**config.mk**
```make
export PLATFORM = ihp-sg13g2
export DESIGN_NAME = regfile_read_arbiter
export DESIGN_NICKNAME = d
export VERILOG_FILES = /design/src/rtl/regfile_read_arbiter.sv
export SDC_FILE = /design/constraint.sdc
export NUM_CORES = 1
export LEC_CHECK = 0
export BUFFER_PORTS_ARGS = -buffer_cell sg13g2_buf_2
export CORE_MARGIN = 25
export CORE_UTILIZATION = 45
export CTS_CLUSTER_SIZE = 6
export DETAILED_ROUTE_END_ITERATION = 7
export PLACE_DENSITY = 0.77
export SETUP_SLACK_MARGIN = 0.5
export SYNTH_ARGS = -nofsm -noshare
export SYNTH_HDL_FRONTEND = slang
export SYNTH_SLANG_ARGS = --single-unit
```
**constraint.sdc**
```tcl
create_clock -name i_clk -period 3.22 [get_ports i_clk]
set_clock_uncertainty 0.15 [all_clocks]
set_input_delay 0.483 -clock i_clk [delete_from_list [all_inputs] [get_ports i_clk]]
set_output_delay 0.483 -clock i_clk [all_outputs]
set_load 0.005 [all_outputs]
```
**src/rtl/regfile_read_arbiter.sv**
```systemverilog
// rtl/regfile_read_arbiter.sv - round-robin arbiter sharing one register-file read port
//
// Purpose:
//   Picks at most one of N_REQ requesters per cycle, starting the search at a
//   rotating pointer. The winner's address is registered onto o_read_code; the
//   read-mux output is captured one edge later and returned tagged with the
//   winner's index.
//
// Ports:
//   i_clk        clock, all state updates on the rising edge
//   i_reset      asynchronous active-high reset
//   i_req        per-requester level request
//   i_addr       packed addresses, requester i uses i_addr[i*AW +: AW]
//   o_read_code  registered select to the register-file read mux
//   i_mux_q      read-mux output for the current o_read_code
//   o_gnt        registered one-hot grant (at most one bit set)
//   o_rvalid     o_rdata / o_rid valid this cycle
//   o_rid        requester index owning o_rdata
//   o_rdata      registered read data
module regfile_read_arbiter #(
  parameter  int N     = 32,
  parameter  int Bits  = 64,
  parameter  int N_REQ = 4,
  localparam int AW    = $clog2(N),
  localparam int IW    = $clog2(N_REQ)
) (
  input  logic                  i_clk,
  input  logic                  i_reset,
  input  logic [N_REQ-1:0]      i_req,
  input  logic [N_REQ*AW-1:0]   i_addr,
  output logic [AW-1:0]         o_read_code,
  input  logic [Bits-1:0]       i_mux_q,
  output logic [N_REQ-1:0]      o_gnt,
  output logic                  o_rvalid,
  output logic [IW-1:0]         o_rid,
  output logic [Bits-1:0]       o_rdata
);

  logic [N_REQ-1:0]   r_gnt;
  logic [AW-1:0]      r_read_code;
  logic [IW-1:0]      r_ptr;
  logic               r_pend;
  logic [IW-1:0]      r_pend_id;
  logic               r_rvalid;
  logic [IW-1:0]      r_rid;
  logic [Bits-1:0]    r_rdata;

  logic [N_REQ-1:0]   w_elig;
  logic [2*N_REQ-2:0] w_dbl;
  logic [N_REQ-1:0]   w_rot;
  logic               w_found;
  logic [IW-1:0]      w_off;
  logic [IW:0]        w_sum;
  logic [IW-1:0]      w_win;
  logic [IW-1:0]      w_ptr_nxt;
  logic [N_REQ-1:0]   w_gnt_nxt;
  logic [AW-1:0]      w_addr_win;

  // A requester granted last edge is masked so a held req cannot win twice
  // in a row while the requester is still reacting to its grant.
  assign w_elig = i_req & ~r_gnt;

  // Doubled vector lets the search start at r_ptr without a modulo: bit k of
  // w_rot is the eligibility of requester (r_ptr + k) mod N_REQ.
  assign w_dbl = {w_elig[N_REQ-2:0], w_elig};

  always_comb begin
    w_rot = '0;
    for (int k = 0; k < N_REQ; k++) begin
      w_rot[k] = w_dbl[int'(r_ptr) + k];
    end
  end

  // First eligible offset from the pointer.
  always_comb begin
    w_found = 1'b0;
    w_off   = '0;
    for (int k = 0; k < N_REQ; k++) begin
      if (!w_found && w_rot[k]) begin
        w_found = 1'b1;
        w_off   = IW'(k);
      end
    end
  end

  // Winner index = (ptr + offset) mod N_REQ; the extra sum bit covers
  // N_REQ values that are not a power of two.
  always_comb begin
    w_sum = {1'b0, r_ptr} + {1'b0, w_off};
    if (w_sum >= (IW+1)'(N_REQ)) begin
      w_win = IW'(w_sum - (IW+1)'(N_REQ));
    end else begin
      w_win = IW'(w_sum);
    end
  end

  always_comb begin
    if (w_win == IW'(N_REQ-1)) begin
      w_ptr_nxt = '0;
    end else begin
      w_ptr_nxt = w_win + IW'(1);
    end
  end

  always_comb begin
    w_gnt_nxt = '0;
    if (w_found) begin
      w_gnt_nxt[w_win] = 1'b1;
    end
  end

  assign w_addr_win = i_addr[w_win*AW +: AW];

  // Grant stage: address is sampled only here, so later addr changes do
  // not disturb the read in flight.
  always_ff @(posedge i_clk or posedge i_reset) begin
    if (i_reset) begin
      r_gnt       <= '0;
      r_read_code <= '0;
      r_ptr       <= '0;
      r_pend      <= 1'b0;
      r_pend_id   <= '0;
    end else begin
      r_pend <= w_found;
      if (w_found) begin
        r_gnt       <= w_gnt_nxt;
        r_read_code <= w_addr_win;
        r_ptr       <= w_ptr_nxt;
        r_pend_id   <= w_win;
      end else begin
        r_gnt <= '0;
      end
    end
  end

  // Capture stage: i_mux_q reflects r_read_code set on the previous edge.
  always_ff @(posedge i_clk or posedge i_reset) begin
    if (i_reset) begin
      r_rvalid <= 1'b0;
      r_rid    <= '0;
      r_rdata  <= '0;
    end else begin
      if (r_pend) begin
        r_rvalid <= 1'b1;
        r_rid    <= r_pend_id;
        r_rdata  <= i_mux_q;
      end else begin
        r_rvalid <= 1'b0;
      end
    end
  end

  assign o_gnt       = r_gnt;
  assign o_read_code = r_read_code;
  assign o_rvalid    = r_rvalid;
  assign o_rid       = r_rid;
  assign o_rdata     = r_rdata;

endmodule

```
==> flow_summary.toml, run 1 <==
[pwr]
power.density_nw_per_um2 = 379
p_leak_nw = 371
power_w = 0.00312
ir_worst_vdd_uv = 2780

[drt]
wl_metal4_microns = 188
vias = 2673
drt_pass1_iterations = 4
postRouteAntennaNets = 0
drt-initial-drc-count = 129
viasPerCell = 5.76
avgRoutedWirePerCell_microns = 32.2
wl_metal3_microns = 7350
finalWirelength_microns = 14900
drc = 0
wl_metal2_microns = 7380

[final_layout]
finalNetCount = 541
diodes = 0
final_area_sq_um = 8240
synthToLayoutAreaGrowth_pct = 33.2
drive_gt1_frac = 0.407
layout_commonest_cell = "buf_2"
finalNonFillerCells = 464
final_cell_mix = "buf_2 (165), dfrbpq_1 (81), mux2_1 (67)"

[cts]
cts-resized-gates = 0
numCtsBuffers = 17
postCtsSetupBuffers = 0
cts_buffer_depth = 2
ctsHoldBuffers = 0
cts_tree = "done"
worstSkewPairLatency_ns = 0.33
htreeDepth = 4
cts.sinks = 81
clkTransAtPathRegs_ns = 0.03
cts_root_buf = "buf_4"

[timing]
fin_setup_tns_ns = 0
setup_viol = 0
setup_slack_ns = 1.72
hold_viol_final = 0
maxSlewHeadroom = 0.871
maxSlewViolCount = 0
min_period_ns = 1.50
fanout_violations = 1
rsz0062_at_grt = "false"
timing.final.crit_share = 0.465
timing.fmax_mhz = 667
worst_slew_pin_slew_ns = 0.323

[global_route]
gr-total-overflow = 0
grt_pass1_wl_microns = 22100
grt_pass1_vias = 2953
grt_max_degree = 17
antenna_found_initial = 0
grt_usage = 0.0723

[place]
place_area_sq_um = 7760
hpwl_microns = 12400
post-place-cells = 432
place_congestion = 0.595
place_ws_ns = 1.45
numPortBuffers = 165

[logic_synthesis]
synth_top_cell_area_share = 0.642
avgSynthCellArea_sq_um = 24.5
syn-cell-area_sq_um = 6180
yosys_register_bits = 81
yosys.cell_types.count = 23
synth_nets = 342
synthCells = 252
ys_seq_area_frac = 0.642
synth_largest_area_cell = "dfrbpq_1"
ys_warn_count = 1
netlist_top_cells_area = "dfrbpq_1 (64%), mux2_1 (20%), a21oi_1 (2.2%)"

[job]
cap_violations = 0

[critical_path]
cp-start-kind = "flop"
arrival_ns = 1.56
r2r_end = "o_read_code[4]$_DFFE_PP0P_"
crit_path_end = "o_read_code[4]$_DFFE_PP0P_"
worstReg2RegStart = "o_gnt[0]$_DFF_PP0_"
path_cells = "nand2b_2 > o21ai_1 > nand2_2 > a21o_1 > a221oi_1 > a21oi_1"
crit_buf_inv = 0
critPathKind = "reg2reg"
slowest_stage = "o21ai_1"
required_ns = 3.28
critPathTopFamily = "compound AO/OA/AOI/OAI gates"
slowest_delay_ns = 0.29
cp-end-kind = "flop"
r2r_slack_ns = 1.72
startpoint = "o_gnt[0]$_DFF_PP0_"
critPathMaxFanout = 6
path_depth = 6
reg2reg_depth = 6

[floorplanning]
die_w_microns = 167
nWellTaps = 0
ios = 166
dieHeight_microns = 167
rows = 30
core_area_sq_um = 13200
die-area_sq_um = 28000
initial_utilization = 0.467

[hold_path]
min-delay-path-class = "reg2reg"

[run_status]
status = "finished with violations"
violations = "fanout limit"
[through the flow]
step / hold WS, ns / utilization
3_3_place_gp: 0.126 / 0.587
6_report: 0.139 / 0.623
5_1_grt: 0.144 / 0.623
4_1_cts: 0.144 / 0.623
2_1_floorplan: 0.0560 / -
3_5_place_dp: 0.134 / 0.587
[sequential cells by signal (all words and copies together), names as in the netlist]
| name | cells |
|---|---|
| o_rdata | 64 |
| o_rid | 2 |
| r_pend_id | 2 |
| o_read_code | 5 |
| o_gnt | 4 |
| r_pend | 1 |
| r_ptr | 2 |
| o_rvalid | 1 |
[synthesized netlist by cell type, drive strengths merged]
cell type / n
dfrbpq: 81
mux2: 67
a21oi: 15
nor2: 14
nand2: 12
buf: 10
a221oi: 9
a22oi: 8
a21o: 6
inv: 6
nand3: 5
nor3: 5
o21ai: 5
nand2b: 4
nor2b: 4
and2: 1
[worst register-to-register path, stage by stage, from the launching register on]
cell and delay (ns):
dfrbpq_1 0.20, nand2b_2 0.16, o21ai_1 0.29, nand2_2 0.17, a21o_1 0.15, a221oi_1 0.16
a21oi_1 0.09
[layer usage]
| layer | part of all wire | GRT usage | up-vias |
|---|---|---|---|
| Metal1 | - | - | 1389 |
| Metal2 | 0.49 | 0.166 | 1241 |
| Metal3 | 0.49 | 0.126 | 43 |
| Metal4 | 0.013 | 0.000953 | 0 |
| Metal5 | 0 | 0 | - |
[worst min path at each step]
stage | start | endpoint | slack (ns) | cells past startpoint
floorplan | r_pend$_DFF_PP0_ | o_rvalid$_DFF_PP0_ | 0.06 | 0
global placement | r_pend_id[1]$_DFFE_PP0P_ | r_pend_id[1]$_DFFE_PP0P_ | 0.13 | 2
detailed placement | r_pend_id[1]$_DFFE_PP0P_ | r_pend_id[1]$_DFFE_PP0P_ | 0.13 | 2
CTS | r_pend_id[1]$_DFFE_PP0P_ | r_pend_id[1]$_DFFE_PP0P_ | 0.14 | 2
global route | i_mux_q[9] | o_rdata[9]$_DFFE_PP0P_ | 0.14 | 2
finish | r_pend_id[1]$_DFFE_PP0P_ | r_pend_id[1]$_DFFE_PP0P_ | 0.14 | 2
[cell families (layout without fill, tap and decap cells)]
group	count (synthesis)	after routing	synth area share
buffers and inverters	16	228	0.0211
flip-flops	81	81	0.642
AND/OR/NAND/NOR	45	45	0.0637
AO/OA/AOI/OAI	43	43	0.0768
multiplexers	67	67	0.197
[area by class of cell]
cell class	instances	area (sq um)
Fill cell	666	4990
Sequential cell	81	3970
Multi-Input combinational cell	155	2080
Timing Repair Buffer	190	1680
Clock buffer	17	392
Clock inverter	15	81.6
Inverter	6	32.7
[power by group]
| part | internal (W) | total (W) | switching, W |
|---|---|---|---|
| Combinational | 0.000378 | 0.000716 | 0.000338 |
| Clock | 0.000388 | 0.000652 | 0.000264 |
| Sequential | 0.00166 | 0.00176 | 0.0000966 |
| Total | 0.00242 | 0.00312 | 0.000698 |
Note: power is estimated with default switching activity, not from simulation.
==> inputs of run 2 (changes only) <==
--- a/config.mk
+++ b/config.mk
@@ -5,12 +5,13 @@
 export SDC_FILE = /design/constraint.sdc
 export NUM_CORES = 1
 export LEC_CHECK = 0
+export ABC_AREA = 1
 export BUFFER_PORTS_ARGS = -buffer_cell sg13g2_buf_2
 export CORE_MARGIN = 25
-export CORE_UTILIZATION = 45
+export CORE_UTILIZATION = 44
 export CTS_CLUSTER_SIZE = 6
 export DETAILED_ROUTE_END_ITERATION = 7
-export PLACE_DENSITY = 0.77
+export PLACE_DENSITY = 0.78
 export SETUP_SLACK_MARGIN = 0.5
 export SYNTH_ARGS = -nofsm -noshare
 export SYNTH_HDL_FRONTEND = slang
==> constraint.sdc (replaced) <==
create_clock -name i_clk -period 1.28 [get_ports i_clk]
set_clock_uncertainty 0.15 [all_clocks]
set_input_delay 0.192 -clock i_clk [delete_from_list [all_inputs] [get_ports i_clk]]
set_output_delay 0.192 -clock i_clk [all_outputs]
set_load 0.005 [all_outputs]
==> flow_summary.toml, run 2 <==
[run_status]
status = "finished with violations"
violations = "hold timing, fanout limit, setup timing"

[final_layout]
finalNonFillerCells = 702
synthToLayoutAreaGrowth_pct = 92.3
diodes = 0
final_cell_mix = "buf_2 (145), buf_1 (113), dlygate4sd3_1 (82)"
drive_gt1_frac = 0.450
fillers = 397
multi_input_area_sq_um = 2260
ff_latch_area_sq_um = 4040
finalNetCount = 779
largest_register_ffs = 64
layout_commonest_cell = "buf_2"

[logic_synthesis]
ys_seq_area_frac = 0.630
synth_top_cell_area_share = 0.630
yosysMostFrequentCell = "dfrbpq_1"
synthCells = 282
yosys_register_bits = 81
avgSynthCellArea_sq_um = 22.3
netlist_top_cells_area = "dfrbpq_1 (63%), mux2_1 (19%), nand3_1 (4.3%)"
syn-cell-area_sq_um = 6290
dominantRegCellSynth = "dfrbpq_1"
ys_warn_count = 1
synth_nets = 372
yosys.cell_types.count = 19
synth_common_cells = "dfrbpq_1 (81), mux2_1 (65), nand2_1 (37), nand3_1 (30), nand2_2 (13)"
synth_largest_area_cell = "dfrbpq_1"

[floorplanning]
initial_utilization = 0.451
dieHeight_microns = 170
die-area_sq_um = 28800
die_w_microns = 170
rows = 31
ios = 166
nWellTaps = 0
core_area_sq_um = 13900

[place]
numPortBuffers = 165
post-place-cells = 492
hpwl_microns = 12900
place_congestion = 0.577
place_ws_ns = -0.296

[cts]
worstSkewPairLatency_ns = 0.33
cts_root_buf = "buf_4"
cts_tree = "done"
numCtsBuffers = 17
cts_buffer_depth = 2
htreeDepth = 4
clkTransAtPathRegs_ns = 0.03
cts.sinks = 81

[timing]
setup_viol = 14
hold_viol_final = 1
holdWs_ns = -0.00314
timing.final.crit_share = 1.29
min_period_ns = 1.65
maxSlewHeadroom = 0.893
fanout_violations = 1
maxSlewViolCount = 0
worst_slew_pin_slew_ns = 0.268
timing.fmax_mhz = 608
setup_slack_ns = -0.366
fin_setup_tns_ns = -4.24
rsz0062_at_grt = "true"

[critical_path]
critPathTopFamily = "simple AND/OR/NAND/NOR gates"
slowest_stage = "dfrbpq_2"
cp-end-kind = "flop"
required_ns = 1.35
cp-start-kind = "flop"
critPathKind = "reg2reg"
cpMostUsedCell = "nand2_2"
crit_path_end = "o_read_code[4]$_DFFE_PP0P_"
startpoint = "r_ptr[0]$_DFFE_PP0P_"
path_cells = "nand3_1 > buf_1 > buf_1 > nand3_1 > nand2_1 > nand2_2 > nand2_2 > nand2_2 > nand2_2 > nand2_2 > nand2_2 > nand3_1 > nand2_1 > nor2_2 > nor2b_1"
worstReg2RegStart = "r_ptr[0]$_DFFE_PP0P_"
arrival_ns = 1.71
r2r_slack_ns = -0.37
r2r_end = "o_read_code[4]$_DFFE_PP0P_"
slowest_delay_ns = 0.24
critPathMaxFanout = 7
reg2reg_depth = 15
crit_buf_inv = 2
path_depth = 15

[global_route]
antenna_found_initial = 0
grt_usage = 0.0948
gr-total-overflow = 0
grt_pass1_wl_microns = 29400
grt_pass1_vias = 3674
grt_max_degree = 17

[drt]
avgRoutedWirePerCell_microns = 32.3
finalWirelength_microns = 22700
drc = 0
drt_pass1_iterations = 4
vias = 3822
drt-initial-drc-count = 253
postRouteAntennaNets = 0
viasPerCell = 5.44

[pwr]
power.density_nw_per_um2 = 1000
p_leak_nw = 277
ir_worst_vdd_uv = 21200

[job]
cap_violations = 0

[hold_path]
min-delay-path-class = "in2reg"
worstHoldStart = "i_addr[15]"
[run 2: routing by layer]
metal   vias to the layer above  wire length (microns)  part of all wire  global-route usage
Metal5                        -                      0                 0                   0
Metal4                        0                   1360             0.060             0.00518
Metal3                      138                   8020              0.35               0.121
Metal2                     1836                  13300              0.59               0.271
Metal1                     1848                      -                 -                   -
[run 2: cells by family after synthesis]
kind of cell,after synthesis,synth area share
simple gates,105,0.143
flops,81,0.630
mux,65,0.187
buf+inv,25,0.0300
compound gates,5,0.00721
xor+xnor,1,0.00231
[run 2: final cells by class]
cell class / instances / share of cell area
repair buffers: 398 / 0.431
clock buffers: 17 / 0.0324
flip-flops and latches: 81 / 0.334
multi-input cells: 176 / 0.187
clock inverters: 15 / 0.00675
inverters: 15 / 0.00915
[run 2: what timing repair did]
item | CTS | global route
hold buffers | 80 | 2
resized for setup | 72 | 83
gates cloned | 0 | 0
endpoints found under the hold margin | 69 | 2
setup endpoints to repair | 156 | 156
pin swaps | 15 | 27
setup buffers | 63 | 33
[run 2: per-stage QoR]
stage,util,total power [W],cell area (sq um)
floorplan,-,0.00684,6530
global placement,0.587,0.00788,8190
detailed placement,0.587,0.00803,8190
CTS,0.794,0.0108,11100
global route,0.868,0.0127,12100
finish,0.868,0.0121,12100
[run 2: worst reg2reg max path: cells and delay by family (launching register included)]
kind,cells,stage delay [ns]
buffers and inverters,2,0.18
flip-flops,1,0.24
AND/OR/NAND/NOR,13,0.96
[run 2: worst min path at each step]
stage	to	slack [ns]	cells after the start
final	o_read_code[0]$_DFFE_PP0P_	-0.003	5
after floorplan	o_rvalid$_DFF_PP0_	0.06	0
after detailed placement	o_rid[0]$_DFFE_PP0P_	0.14	2
after global placement	r_pend_id[0]$_DFFE_PP0P_	0.13	2
after CTS	o_read_code[0]$_DFFE_PP0P_	-0.008	5
after global routing	o_read_code[0]$_DFFE_PP0P_	0.004	5
[run 2: where the power goes]
group          internal (W)  switching [W]
clock              0.000978       0.000715
sequential          0.00437       0.000290
combinational       0.00324        0.00252
==> inputs of run 3 (changes only) <==
--- a/config.mk
+++ b/config.mk
@@ -8,10 +8,11 @@
 export ABC_AREA = 1
 export BUFFER_PORTS_ARGS = -buffer_cell sg13g2_buf_2
 export CORE_MARGIN = 25
-export CORE_UTILIZATION = 44
+export CORE_UTILIZATION = 45
+export CTS_BUF_LIST = sg13g2_buf_4
 export CTS_CLUSTER_SIZE = 6
 export DETAILED_ROUTE_END_ITERATION = 7
-export PLACE_DENSITY = 0.78
+export PLACE_DENSITY = 0.8
 export SETUP_SLACK_MARGIN = 0.5
 export SYNTH_ARGS = -nofsm -noshare
 export SYNTH_HDL_FRONTEND = slang
==> flow_summary.toml, run 3 (synthesis results as in run 2) <==
[run_status]
status = "finished with violations"
violations = "fanout limit, setup timing"

[pwr]
power_w = 0.0110
comb_power_share = 0.473
pwr-share-clk = 0.106
p_leak_nw = 265
seq_power_share = 0.422
p_int_w = 0.00777
switchingPower_w = 0.00326
swShare = 0.295
ir_worst_vdd_uv = 29800
power.density_nw_per_um2 = 974

[drt]
drc = 0
finalWirelength_microns = 21600
drt_pass1_iterations = 4
vias = 3672
drt-initial-drc-count = 340
avgRoutedWirePerCell_microns = 32.0
postRouteAntennaNets = 0
viasPerCell = 5.45

[hold_path]
min-delay-path-class = "in2reg"
hold_depth = 5
worstHoldStart = "i_addr[4]"
worstHoldEndpoint = "o_read_code[4]$_DFFE_PP0P_"

[critical_path]
required_ns = 1.30
critPathTopFamily = "simple AND/OR/NAND/NOR gates"
critPathMaxFanout = 7
reg2reg_depth = 15
path_cells = "xnor2_1 > buf_2 > nand2_2 > nand2_2 > inv_2 > nand2_2 > nand2_2 > nand2_2 > nand2_2 > nor2_2 > buf_8 > nand2_1 > nand3_1 > nor2_2 > nor2b_1"
cp-end-kind = "flop"
r2r_end = "o_read_code[0]$_DFFE_PP0P_"
r2r_slack_ns = -0.29
slowest_stage = "dfrbpq_2"
arrival_ns = 1.59
cpMostUsedCell = "nand2_2"
worstReg2RegStart = "r_ptr[0]$_DFFE_PP0P_"
slowest_delay_ns = 0.24
crit_buf_inv = 3
critPathKind = "reg2reg"
cp-start-kind = "flop"

[final_layout]
final_cell_mix = "buf_2 (144), buf_1 (106), mux2_1 (65), dlygate4sd3_1 (65), buf_8 (44)"
layout_commonest_cell = "buf_2"
finalNetCount = 751
fin_util = 0.849
largest_register_ffs = 64
diodes = 0
final_area_sq_um = 11300
synthToLayoutAreaGrowth_pct = 79.8
drive_gt1_frac = 0.450

[timing]
timing.fmax_mhz = 635
timing.final.crit_share = 1.23
setup_slack_ns = -0.294
min_period_ns = 1.57
maxSlewHeadroom = 0.902
setup_viol = 14
hold_viol_final = 0
rsz0062_at_grt = "true"
maxSlewViolCount = 0
holdWs_ns = 0.0219
fin_setup_tns_ns = -3.25
fanout_violations = 1
worst_slew_pin_slew_ns = 0.247

[job]
cap_violations = 0

[floorplanning]
die-area_sq_um = 28300
nWellTaps = 0
initial_utilization = 0.472
ios = 166
rows = 30
dieHeight_microns = 168
core_area_sq_um = 13300
die_w_microns = 168

[global_route]
grt_pass1_vias = 3605
grt_use_metal3 = 0.118
grt_use_metal2 = 0.269
grt_pass1_wl_microns = 28800
grt_max_degree = 17
grt_busiest_layer = "Metal2"
grt_usage = 0.0934
antenna_found_initial = 0
gr-total-overflow = 0
grtUsagemetal4 = 0.00474

[place]
hpwl_microns = 12800
numPortBuffers = 165
place_congestion = 0.560
place_area_sq_um = 8240

[cts]
htreeDepth = 4
cts_tree = "done"
worstSkewPairLatency_ns = 0.28
numCtsBuffers = 17
cts_buffer_depth = 2
cts_root_buf = "buf_4"
clkTransAtPathRegs_ns = 0.05
cts.sinks = 81
==> run 3: cell types whose count changed in the layout (fill, tap and decap cells not counted), moves of 9 or more <==
cell / previous run / this run
buf_8: 54 / 44
nand2_2: 34 / 25
nand2_1: 16 / 25
buf_4: 3 / 19
buf_16: 18 / 9
dlygate4sd3_1: 82 / 65
==> run 3: routing by layer <==
layer	vias to the layer above	routed length, microns
Metal4	0	861
Metal1	1780	-
Metal3	136	7740
Metal2	1756	13000
Metal5	-	0
==> run 3: worst max-delay path by stage <==
stage / start / to / slack [ns] / cells after the start
after floorplan: r_ptr[0]$_DFFE_PP0P_ / o_read_code[0]$_DFFE_PP0P_ / -0.09 / 14
after global placement: r_ptr[0]$_DFFE_PP0P_ / o_read_code[0]$_DFFE_PP0P_ / -0.17 / 12
after detailed placement: r_ptr[0]$_DFFE_PP0P_ / o_read_code[0]$_DFFE_PP0P_ / -0.30 / 14
after CTS: r_ptr[0]$_DFFE_PP0P_ / o_read_code[0]$_DFFE_PP0P_ / -0.26 / 14
after global routing: r_ptr[0]$_DFFE_PP0P_ / o_read_code[3]$_DFFE_PP0P_ / -0.44 / 14
final: r_ptr[0]$_DFFE_PP0P_ / o_read_code[0]$_DFFE_PP0P_ / -0.29 / 15
==> run 3: what timing repair did <==
action	in CTS	in global routing
endpoints found under the hold margin	67	0
endpoints found under the setup margin	155	154
hold buffers	65	0
pin swaps	15	11
gates resized for setup	57	79
setup buffers	59	27
==> run 3: power groups by stage <==
stage | logic, W | registers, W | clock network (W)
after global placement | 0.00333 | 0.00455 | 0
final | 0.00521 | 0.00465 | 0.00117
after floorplan | 0.00231 | 0.00453 | 0
after CTS | 0.00430 | 0.00453 | 0.00114
after detailed placement | 0.00346 | 0.00457 | 0
after global routing | 0.00565 | 0.00469 | 0.00128
==> run 3: cell type report <==
class                           instances  area (sq um)
Fill cell                             409          2020
Sequential cell                        81          4040
Clock inverter                         15          81.6
Clock buffer                           17           247
Inverter                               15           109
Multi-Input combinational cell        176          2220
Timing Repair Buffer                  370          4610
==> run 3: through the flow <==
stage	setup WS, ns	instances
6_report	-0.294	674
4_1_cts	-0.264	647
3_5_place_dp	-0.297	491
5_1_grt	-0.437	674
2_1_floorplan	-0.0858	282
3_3_place_gp	-0.170	491
==> run 3: tightest hold or removal path: stages <==
cell     delay, ns
buf_2         0.06
nand3_1       0.04
nand2_1       0.05
nor2_1        0.06
nor2b_1       0.04
